$ cat config.mk
export PLATFORM = ihp-sg13g2
export DESIGN_NAME = booth_mult_seq
export DESIGN_NICKNAME = d
export VERILOG_FILES = /design/src/rtl/booth_pkg.sv /design/src/rtl/booth_step.sv /design/src/rtl/booth_mult_seq.sv
export SDC_FILE = /design/constraint.sdc
export NUM_CORES = 1
export LEC_CHECK = 0
export BUFFER_PORTS_ARGS = -buffer_cell sg13g2_buf_2
export CORE_UTILIZATION = 52
export DETAILED_ROUTE_END_ITERATION = 10
export GPL_ROUTABILITY_DRIVEN = 1
export PLACE_DENSITY = 0.71
export SYNTH_ARGS = -nofsm -noshare
export SYNTH_HDL_FRONTEND = slang
export SYNTH_SLANG_ARGS = --single-unit
$ cat constraint.sdc
create_clock -name clk -period 8.5 [get_ports clk]
set_input_delay 0.425 -clock clk [delete_from_list [all_inputs] [get_ports clk]]
set_output_delay 0.425 -clock clk [all_outputs]
set_load 0.03 [all_outputs]
$ cat src/rtl/booth_pkg.sv
// Shared types and helpers for the radix-2 Booth multiplier family.
package booth_pkg;

   typedef enum logic [1:0] {
      IDLE,
      CALC,
      DONE
   } state_e;

   // Recode key is {Q[0], q_prev}
   localparam logic [1:0] BOOTH_NOP = 2'b00;
   localparam logic [1:0] BOOTH_ADD = 2'b01;
   localparam logic [1:0] BOOTH_SUB = 2'b10;

   function automatic logic ext_bit(input logic msb, input logic sgn);
      return sgn & msb;
   endfunction

endpackage

$ cat src/rtl/booth_step.sv
// One radix-2 Booth iteration: recode, add/sub M into P, arithmetic shift.
module booth_step
   import booth_pkg::*;
#(
   parameter int WIDTH = 64
) (
   input  logic [WIDTH:0] p_i,
   input  logic [WIDTH:0] q_i,
   input  logic           qp_i,
   input  logic [WIDTH:0] m_i,
   input  logic [WIDTH:0] m_neg_i,
   output logic [WIDTH:0] p_o,
   output logic [WIDTH:0] q_o,
   output logic           qp_o
);

   logic [WIDTH:0] sum;

   always_comb begin
      unique case ({q_i[0], qp_i})
         BOOTH_ADD: sum = p_i + m_i;
         BOOTH_SUB: sum = p_i + m_neg_i;
         default:   sum = p_i;
      endcase
      p_o  = {sum[WIDTH], sum[WIDTH:1]};
      q_o  = {sum[0], q_i[WIDTH:1]};
      qp_o = q_i[0];
   end

endmodule

$ cat src/rtl/booth_mult_seq.sv
// Iterative radix-2 Booth multiplier with valid/ready handshakes.
// Optional BOOTH_EARLY_TERM_EN: finish early once remaining bits need no adds.
module booth_mult_seq
   import booth_pkg::*;
#(
   parameter int WIDTH = 64,
   parameter int CNT_W = $clog2(WIDTH + 2)
) (
   input  logic                 clk,
   input  logic                 rst,
   input  logic                 in_valid,
   output logic                 in_ready,
   input  logic [WIDTH-1:0]     a,
   input  logic [WIDTH-1:0]     b,
   input  logic                 signed_mode,
   output logic                 out_valid,
   input  logic                 out_ready,
   output logic [2*WIDTH-1:0]   product
);

   state_e               state_q;
   logic [WIDTH:0]       p_q, q_q, m_q, mneg_q;
   logic                 qp_q;
   logic [CNT_W-1:0]     cnt_q;
   logic [2*WIDTH-1:0]   prod_q;
   logic                 ov_q;

   logic [WIDTH:0]       a_ext, b_ext;
   logic [WIDTH:0]       sp, sq;
   logic                 sqp;
   logic [WIDTH:0]       p_d, q_d;
   logic                 qp_d;
   logic                 done_d;
   logic [2*WIDTH-1:0]   prod_d;

   assign a_ext = {ext_bit(a[WIDTH-1], signed_mode), a};
   assign b_ext = {ext_bit(b[WIDTH-1], signed_mode), b};

   booth_step #(.WIDTH(WIDTH)) u_step (
      .p_i     (p_q),
      .q_i     (q_q),
      .qp_i    (qp_q),
      .m_i     (m_q),
      .m_neg_i (mneg_q),
      .p_o     (sp),
      .q_o     (sq),
      .qp_o    (sqp)
   );

`ifdef BOOTH_EARLY_TERM_EN
   logic [CNT_W-1:0]         rem;
   logic [WIDTH:0]           keep;
   logic signed [2*WIDTH+2:0] acc;

   // Unconsumed bits after this step sit in sq[rem-1:0]
   always_comb begin
      rem    = CNT_W'(WIDTH) - cnt_q;
      keep   = ~({(WIDTH+1){1'b1}} << rem);
      done_d = ((sq ^ {(WIDTH+1){sqp}}) & keep) == '0;
      acc    = $signed({sp, sq, sqp}) >>> rem;
      p_d    = acc[2*WIDTH+2:WIDTH+2];
      q_d    = acc[WIDTH+1:1];
      qp_d   = acc[0];
   end
`else
   always_comb begin
      done_d = (cnt_q == CNT_W'(WIDTH));
      p_d    = sp;
      q_d    = sq;
      qp_d   = sqp;
   end
`endif

   assign prod_d = {p_d[WIDTH-2:0], q_d};

   always_ff @(posedge clk or posedge rst) begin
      if (rst) begin
         state_q <= IDLE;
         p_q     <= '0;
         q_q     <= '0;
         qp_q    <= 1'b0;
         m_q     <= '0;
         mneg_q  <= '0;
         cnt_q   <= '0;
         prod_q  <= '0;
         ov_q    <= 1'b0;
      end else begin
         unique case (state_q)
            IDLE: begin
               if (in_valid) begin
                  m_q     <= a_ext;
                  mneg_q  <= -a_ext;
                  p_q     <= '0;
                  q_q     <= b_ext;
                  qp_q    <= 1'b0;
                  cnt_q   <= '0;
                  state_q <= CALC;
               end
            end
            CALC: begin
               p_q   <= p_d;
               q_q   <= q_d;
               qp_q  <= qp_d;
               cnt_q <= cnt_q + CNT_W'(1);
               if (done_d) begin
                  prod_q  <= prod_d;
                  ov_q    <= 1'b1;
                  state_q <= DONE;
               end
            end
            DONE: begin
               if (out_ready) begin
                  ov_q    <= 1'b0;
                  state_q <= IDLE;
               end
            end
            default: state_q <= IDLE;
         endcase
      end
   end

   assign in_ready  = (state_q == IDLE);
   assign out_valid = ov_q;
   assign product   = prod_q;

endmodule

==> results of run 1 <==
## placed cells by master (no fill, tap or decap), drive strengths merged, types with 36 or more instances in the layout
cell,netlist,final
o21ai,340,340
xor2,64,64
a21oi,124,124
dfrbpq,397,397
nor3,53,53
nand2b,46,46
buf,296,549
mux2,204,204
or2,36,36
nand3,50,50
inv,59,59
xnor2,126,126
nor2,120,120
nand2,333,333
and2,99,99
## layer usage
| metal | vias to the layer above | share of wire [%] |
|---|---|---|
| Metal5 | - | 0 |
| Metal1 | 9270 | - |
| Metal4 | 0 | 3.2 |
| Metal3 | 419 | 46 |
| Metal2 | 8323 | 50 |
## final timing paths
kind                              from     endpoint  slack, ns
max                               qp_q      p_q[63]       4.25
min in group asynchronous          rst  product[60]       0.51
min reg2reg                product[76]  product[76]       0.28
min                        product[76]  product[76]       0.28
max reg2reg                       qp_q      p_q[63]       4.25
max in group asynchronous          rst    mneg_q[3]       6.19
## flip-flops by register name, summed over array words and instances, names as in the netlist
name and cells:
out_valid 1, product 128, m_q 65, q_q 65
cnt_q 7, qp_q 1, mneg_q 64, state_q 2
p_q 64
## metrics by stage
stage	total power, mW	util (%)	instances
3_5_place_dp	7.81	55.1	2717
5_1_grt	10.0	58.9	2783
6_report	9.50	58.9	2783
3_3_place_gp	7.69	55.1	2717
2_1_floorplan	7.06	-	2530
4_1_cts	9.50	58.9	2783
## tightest hold or removal path, stage by stage, from the launching register on
cell      delay (ns)
dfrbpq_1        0.17
nand2_1         0.04
o21ai_1         0.04
## area by class of cell
| type | instances | share of cell area (%) |
|---|---|---|
| Sequential cell | 397 | 42.7 |
| Multi-Input combinational cell | 1778 | 41.4 |
| Timing Repair Buffer | 483 | 8.74 |
| Clock buffer | 66 | 6.52 |
| Inverter | 59 | 0.705 |
## cell families after synthesis
logic type / Yosys count / synth area share (%)
simple gates: 846 / 17.6
compound gates: 538 / 12.5
flops: 397 / 47.4
buf+inv: 355 / 6.75
mux: 204 / 9.01
xor+xnor: 190 / 6.72
## power groups by stage
stage	Sequential (mW)	Clock, mW	Combinational (mW)
floorplan	4.21	0	2.85
global placement	4.18	0	3.50
detailed placement	4.20	0	3.61
CTS	4.18	1.69	3.63
global route	4.26	1.76	4.01
finish	4.18	1.68	3.64
==> metrics.cfg, run 1 <==
[run_status]
status=completed

[routing]
metal3_length_um=37300
drtAntennaViolNets=0
dr_total_vias=18000
firstDrtPassIters=4
detail_route.wl_per_cell_um=28.9
routed_via_density=6.47
wirelength_metal2_um=40400
drc=0
drt_wl_total_um=80300
wl_metal4_um=2590
drtIter0Drc=1022

[global_routing]
track_usage_pct=10.2
grt_max_degree=9
grt_pass1_wl_um=124000
grt.busiest_layer=Metal2
grtUsagemetal4_pct=0.337
antenna_found_initial=0
grt_overflow_total=0
use_metal2_pct=24.4
use_metal3_pct=16.9
grt_pass1_vias=18300

[floorplanning]
fp-row-count=73
n_tap_cell=0
initial_core_util_pct=53.1
core_sq_mm=0.0774
die-area_sq_mm=0.0999
die_h_um=316
ioPinCount=263
die_w_um=316

[timing]
finalWorstPathRequiredPeriod_ns=4.25
hold_violations=0
min_period_over_period_pct=50.1
hold_slack_ns=0.280
slew_violations=0
relSlewSlack_pct=81.3
fin_worst_skew_ns=0.00566
fin_ws_ns=4.25
tightest_slew_ns=0.468
max_freq_ghz=0.235
drv_fanout=0
setup-violations-final=0
tns_ns=0
grt_setup_unrepaired=false

[power]
swShare_pct=32.8
leakage_nw=2300
p_seq_share_pct=44.0
p_switching_mw=3.12
p_clk_share_pct=17.7
p_per_area_mw_per_mm2=208
p_comb_share_pct=38.3
intPower_mw=6.38
peakVddDrop_mv=4.38

[clock_network]
postCtsResizedCells=0
tritoncts=done
post-cts-setup-buffer-count=0
clk_pin_slew_worst_paths_ns=0.03
cts_buffer_depth=3
cts_htree_levels=3
numClockSinks=397
numCtsBuffers=59
cts_root_buf=buf_16
clk_latency_ns=0.29
ctsHoldBuffers=0

[setup_path]
cp-end-kind=register
required_ns=8.67
crit_cells=22
critPathLaunchType=register
slowest_delay_ns=0.27
cp_max_fo=8
crit_top_cell=buf_1
path_buf_inv=5
crit_slowest_cell=or4_1
criticalPathCategory=register to register
arrival_ns=4.42
critPathTopFamily=simple AND/OR/NAND/NOR gates
cp_cell_sequence=nand2b_2 -> buf_1 -> buf_1 -> buf_1 -> buf_1 -> buf_1 -> mux2_1 -> a221oi_1 -> nand3_1 -> nor4_2 -> and3_1 -> nand3_1 -> a21o_2 -> a21oi_2 -> nor4_1 -> nor4_1 -> nor3_2 -> o21ai_1 -> nand3_1 -> or4_1 -> a21oi_1 -> nand3b_1
rr_worst_depth=22

[place]
post_dp_cell_area_sq_mm=0.0426
hpwl_um=64000
place.gp.congestion=0.496
portBuffers=262
post-place-ws_ns=4.24

[logic_synthesis]
synthMostInstantiatedCell=dfrbpq_1
ys_ff_latch=397
synth_flop_cell=dfrbpq_1
netlist_area_sq_mm=0.0411
netlist_instances=2530
ys_seq_area_share_pct=47.4
yosysTopAreaCellShare_pct=47.4
synthTopCellsByArea=dfrbpq_1 (47%), mux2_1 (9.0%), o21ai_1 (7.5%)
syn_nets=2663
ys.warnings.count=1
synthTopCellsByCount=dfrbpq_1 (397), o21ai_1 (340), nand2_1 (332), buf_1 (251), mux2_1 (204)
synth_area_per_cell_sq_um=16.2
yosysTopAreaCell=dfrbpq_1
ys_types=37

[final_layout]
fillCellCount=3957
stdcell_area_sq_mm=0.0456
area_growth_pct=11.0
num_antenna_cells=0
drive_gt1_share_pct=12.6
nets=2911
ff_latch_area_sq_mm=0.0194
multi_input_area_sq_mm=0.0188

[run]
cap_violations=0

[hold_path]
min_path_type=register to register
holdPathStages=2

Note: power is estimated with default switching activity, not from simulation.
==> inputs of run 2 (changes only) <==
--- a/config.mk
+++ b/config.mk
@@ -5,11 +5,12 @@
 export SDC_FILE = /design/constraint.sdc
 export NUM_CORES = 1
 export LEC_CHECK = 0
+export ABC_AREA = 1
 export BUFFER_PORTS_ARGS = -buffer_cell sg13g2_buf_2
 export CORE_UTILIZATION = 52
 export DETAILED_ROUTE_END_ITERATION = 10
 export GPL_ROUTABILITY_DRIVEN = 1
-export PLACE_DENSITY = 0.71
+export PLACE_DENSITY = 0.72
 export SYNTH_ARGS = -nofsm -noshare
 export SYNTH_HDL_FRONTEND = slang
 export SYNTH_SLANG_ARGS = --single-unit
==> constraint.sdc (replaced) <==
create_clock -name clk -period 4.1 [get_ports clk]
set_input_delay 0.205 -clock clk [delete_from_list [all_inputs] [get_ports clk]]
set_output_delay 0.205 -clock clk [all_outputs]
set_load 0.03 [all_outputs]
==> run 2 against run 1 <==
Effect of this change: wire length fell by 6.5%; core utilization rose by 1.9 points; register-to-register slack got worse by 3.9 ns; die area fell by 6.6%; sequential power rose by 100%; count of clock-buffer cells in the layout did not move; synthesized cell count rose by 1.8%; area after synthesis fell by 7.4%; non-clock buffer count rose by 53; cell count rose by 8.8%; clock skew rose by 0.0069 ns; global-route usage barely moved.
==> metrics.cfg, run 2 <==
[run_status]
status=completed

[clock_network]
numCtsBuffers=59
tritoncts=done
cts_root_buf=buf_8
cts_htree_levels=3
clk_latency_ns=0.35
numClockSinks=397
cts_buffer_depth=3
clk_pin_slew_worst_paths_ns=0.03

[routing]
drtAntennaViolNets=0
drc=0
dr_total_vias=18200
drt_wl_total_um=75100
firstDrtPassIters=7
routed_via_density=6.01
detail_route.wl_per_cell_um=24.8
drtIter0Drc=966

[timing]
drv_fanout=0
fin_ws_ns=0.280
finalWorstPathRequiredPeriod_ns=3.82
setup-violations-final=0
hold_slack_ns=0.0594
slew_violations=0
hold_violations=0
tightest_slew_ns=0.539
relSlewSlack_pct=78.5
min_period_over_period_pct=93.2
fin_worst_skew_ns=0.0126
max_freq_ghz=0.262

[setup_path]
criticalPathCategory=input pin to register
reg2reg_from=qp_q
r2r_setup_slack_ns=0.39
cp-end-kind=register
cp_max_fo=3
critPathLaunchType=input pin
crit_top_cell=nor3_2
crit_start=a[1]
required_ns=4.33
crit_slowest_cell=nand4_1
arrival_ns=4.05
r2r_end=p_q[61]
slowest_delay_ns=0.19
rr_worst_depth=46

[final_layout]
post-route-util_pct=60.8
drive_gt1_share_pct=12.7
fillCellCount=3766
largest_register_ffs=128
finalNonFillerCells=3028
num_antenna_cells=0
final_cell_mix=nand2_1 (580), dfrbpq_1 (396), o21ai_1 (360), inv_1 (276), buf_1 (268)
nets=3156
final_common_cell=nand2_1
area_growth_pct=15.8

[logic_synthesis]
synth-xor-area-share_pct=2.56
synth_mux_area_share_pct=2.92
synthTopCellsByArea=dfrbpq_1 (51%), nand2_1 (11%), o21ai_1 (8.6%)
yosysTopAreaCellShare_pct=51.2
synth_area_per_cell_sq_um=14.8
ys_types=30
ys.warnings.count=1
synthMostInstantiatedCell=nand2_1
synthTopCellsByCount=nand2_1 (598), dfrbpq_1 (397), o21ai_1 (360), inv_1 (278), a21oi_1 (191)
syn_nets=2708
ys_ff_latch=397
synth_flop_cell=dfrbpq_1
synth_compound_area_share_pct=15.9
yosysTopAreaCell=dfrbpq_1
netlist_area_sq_mm=0.0380
synthSimpleGateAreaFrac_pct=20.0
netlist_instances=2575
ys_seq_area_share_pct=51.2
synth_comb_area_leader=simple AND/OR/NAND/NOR gates

[global_routing]
track_usage_pct=10.2
antenna_found_initial=0
grt_overflow_total=0
grt_max_degree=9
grt_pass1_vias=18100
grt_pass1_wl_um=116000

[hold_path]
whs_endpoint=m_q[18]
holdPathStages=3
min_path_type=input pin to register
hold_path.startpoint=a[18]

[floorplanning]
die_w_um=305
fp-row-count=71
die_h_um=305
ioPinCount=263
core_sq_mm=0.0724
n_tap_cell=0
initial_core_util_pct=52.5
die-area_sq_mm=0.0933

[place]
place.gp.congestion=0.511
post-place-ws_ns=-0.126
portBuffers=262
dp_cells=2938
hpwl_um=60100

[power]
p_seq_share_pct=44.3
intPower_mw=12.8
leakage_nw=2050
p_clk_share_pct=17.0
p_switching_mw=6.51
peakVddDrop_mv=8.03
swShare_pct=33.8
p_per_area_mw_per_mm2=438
p_comb_share_pct=38.8

[run]
cap_violations=0

-- run 2: cell count changes after synthesis, moves of 52 or more --
cell     change
nand2_1    +266
mux2_1     -144
xnor2_1     -76
nor2_1      +52
buf_1      -122
inv_1      +219
a21oi_1     +69
and2_1      -79
-- run 2: logic make-up (layout without fill, tap and decap cells) --
group	after synthesis	in the layout
simple gates	975	975
buf+inv	432	885
flops	397	397
xor+xnor	67	67
compound gates	643	643
mux	61	61
-- run 2: stage by stage --
step / setup TNS [ns] / area (sq um) / power [mW]
finish: 0 / 44000 / 19.3
global route: -0.150 / 44000 / 20.5
CTS: 0 / 43700 / 19.2
detailed placement: -0.400 / 40900 / 15.9
global placement: -0.0610 / 40900 / 15.7
floorplan: 0 / 38000 / 13.9
-- run 2: power by group through the flow --
stage                     sequential, mW  clock [mW]  combinational, mW
after detailed placement            8.57           0               7.34
final                               8.53        3.27               7.48
after floorplan                     8.92           0               4.94
after global routing                8.68        3.44               8.38
after CTS                           8.54        3.30               7.38
after global placement              8.54           0               7.16
-- run 2: final cells by class --
class	count	area (sq um)	area share, %
Timing Repair Buffer	536	4400	10.0
Clock buffer	66	2780	6.31
Inverter	283	1550	3.53
Multi-Input combinational cell	1746	15800	36.0
Sequential cell	397	19500	44.2
-- run 2: how the worst max path moves through the flow --
stage	slack [ns]	depth (start not counted)	to
after floorplan	0.11	40	mneg_q[63]
after global placement	-0.04	32	mneg_q[63]
after detailed placement	-0.13	32	mneg_q[63]
after CTS	0.04	35	p_q[62]
after global routing	-0.06	33	mneg_q[63]
final	0.28	33	mneg_q[63]
-- run 2: routing by layer --
layer	global-route usage [%]	up-vias	wire length [um]
Metal5	0	-	9
Metal4	0.123	4	2280
Metal3	17.2	374	34900
Metal2	24.2	8195	37900
Metal1	-	9617	-
-- run 2: worst max-delay path: cells and delay by family --
family                 cells  cell delay (ns)
buffers and inverters      2             0.20
AND/OR/NAND/NOR           31             3.66
-- run 2: repair_timing --
action / CTS / global route
endpoints found under the setup margin: 0 / 41
hold endpoints to repair: 1 / 0
hold buffers: 1 / 0
setup buffers: 0 / 23
gates resized for setup: 0 / 26
==> inputs of run 3 (changes only) <==
--- a/config.mk
+++ b/config.mk
@@ -7,10 +7,13 @@
 export LEC_CHECK = 0
 export ABC_AREA = 1
 export BUFFER_PORTS_ARGS = -buffer_cell sg13g2_buf_2
-export CORE_UTILIZATION = 52
+export CELL_PAD_IN_SITES_DETAIL_PLACEMENT = 1
+export CELL_PAD_IN_SITES_GLOBAL_PLACEMENT = 2
+export CORE_UTILIZATION = 39
+export CTS_BUF_LIST = sg13g2_buf_4 sg13g2_buf_8
 export DETAILED_ROUTE_END_ITERATION = 10
 export GPL_ROUTABILITY_DRIVEN = 1
-export PLACE_DENSITY = 0.72
+export PLACE_DENSITY = 0.82
 export SYNTH_ARGS = -nofsm -noshare
 export SYNTH_HDL_FRONTEND = slang
 export SYNTH_SLANG_ARGS = --single-unit
==> run 3 against run 2 <==
Effect of this change: first-iteration DRC count shrank 9.9%; global-route usage shrank 1.0 points; non-clock buffer count grew 23; setup slack gained 0.049 ns; hold slack gained 0.010 ns; die area grew 29%; power shrank 4.3%; sequential power is essentially flat; critical path type unchanged; largest power group unchanged.
==> metrics.cfg, run 3 (synthesis gave the netlist of run 2 again) <==
[run_status]
status=completed

[clock_network]
clk_pin_slew_worst_paths_ns=0.03
cts_htree_levels=3
cts_root_buf=buf_8
cts_buffer_depth=3
tritoncts=done
clk_latency_ns=0.34
numCtsBuffers=59
numClockSinks=397

[setup_path]
critPathTopFamily=simple AND/OR/NAND/NOR gates
crit_cells=35
reg2reg_from=qp_q
r2r_setup_slack_ns=0.45
slowest_delay_ns=0.18
crit_end=mneg_q[63]
crit_start=a[0]
rr_worst_depth=48
cp_max_fo=3
r2r_end=product[122]
required_ns=4.32
crit_top_cell=nor3_2
path_buf_inv=4
arrival_ns=3.99
cp-end-kind=register
crit_slowest_cell=nand4_1
criticalPathCategory=input pin to register
critPathLaunchType=input pin

[timing]
max_freq_ghz=0.265
grt_setup_unrepaired=true
finalWorstPathRequiredPeriod_ns=3.77
fin_worst_skew_ns=0.0125
setup-violations-final=0
slew_violations=0
hold_slack_ns=0.0694
tightest_slew_ns=0.450
hold_violations=0
relSlewSlack_pct=82.1
min_period_over_period_pct=92.0
drv_fanout=0
tns_ns=0
fin_ws_ns=0.329

[global_routing]
grt_overflow_total=0
grt_pass1_vias=19700
grt_pass1_wl_um=134000
grt_max_degree=9
track_usage_pct=9.19
antenna_found_initial=0

[run]
cap_violations=0

[final_layout]
final_cell_mix=nand2_1 (568), dfrbpq_1 (397), o21ai_1 (360), buf_1 (285), inv_1 (276)
final_common_cell=nand2_1
num_antenna_cells=0
drive_gt1_share_pct=13.2
post-route-util_pct=44.6
nets=3179
largest_register_ffs=128
area_growth_pct=13.3

[routing]
detail_route.wl_per_cell_um=28.4
routed_via_density=6.02
drt_wl_total_um=86700
drtIter0Drc=870
firstDrtPassIters=4
dr_total_vias=18400
drc=0
drtAntennaViolNets=0

[floorplanning]
core_sq_mm=0.0966
initial_core_util_pct=39.4
die_h_um=347
die-area_sq_mm=0.121
n_tap_cell=0
die_w_um=347
fp-row-count=82
ioPinCount=263

[place]
post-place-ws_ns=-0.0945
place.gp.congestion=0.513
hpwl_um=70200
portBuffers=262

[hold_path]
min_path_type=input pin to register

[power]
p_per_area_mw_per_mm2=428
peakVddDrop_mv=7.54
leakage_nw=3270

[run 3: cell types whose count changed in the layout (fill, tap and decap cells not counted), sizes merged]
| cell | before | now |
|---|---|---|
| buf | 601 | 623 |
| inv | 283 | 285 |
[run 3: power by group]
group,switching (mW),internal [mW]
Sequential,0.687,7.85
Combinational,4.92,2.82
Clock,1.00,1.17
[run 3: layer usage]
layer   global-route usage (%)  up-vias  wire [um]
Metal1                       -     9662          -
Metal2                    22.6     8553      47000
Metal3                    14.8      143      38300
Metal4                   0.199        0       1320
Metal5                       0        -          0
[run 3: worst min path at each step]
stage	from	endpoint	slack [ns]	cells past startpoint
after floorplan	mneg_q[1]	mneg_q[1]	0.27	2
after global placement	product[25]	product[25]	0.28	2
after detailed placement	product[97]	product[97]	0.28	2
after CTS	a[40]	m_q[40]	0.02	3
after global routing	a[43]	m_q[43]	0.02	2
final	a[40]	m_q[40]	0.07	3
[run 3: worst register-to-register path, delay by kind of cell, from the launching register on]
kind	cells	stage delay [ns]
buffers and inverters	2	0.16
AO/OA/AOI/OAI	1	0.07
AND/OR/NAND/NOR	45	3.16
flip-flops	1	0.19
[run 3: timing repair]
action	in CTS	in global routing
setup buffers	0	20
endpoints found under the hold margin	1	0
endpoints found under the setup margin	1	55
pin swaps	0	9
gates resized for setup	1	42
hold buffers	1	0
[run 3: per-stage QoR]
step / cell area (sq um) / total power, mW / instances
detailed placement: 41100 / 16.3 / 2964
CTS: 42700 / 18.5 / 3032
global placement: 41100 / 16.0 / 2964
finish: 43100 / 18.5 / 3052
global route: 43100 / 19.8 / 3052
floorplan: 38000 / 13.9 / 2575
[run 3: final cells by class]
class                   instances  area [sq um]
fillers                      6899         53500
clock inverters                 2          12.7
clock buffers                  65          1530
inverters                     283          1550
repair buffers                559          4640
multi-input cells            1746         15900
flip-flops and latches        397         19400
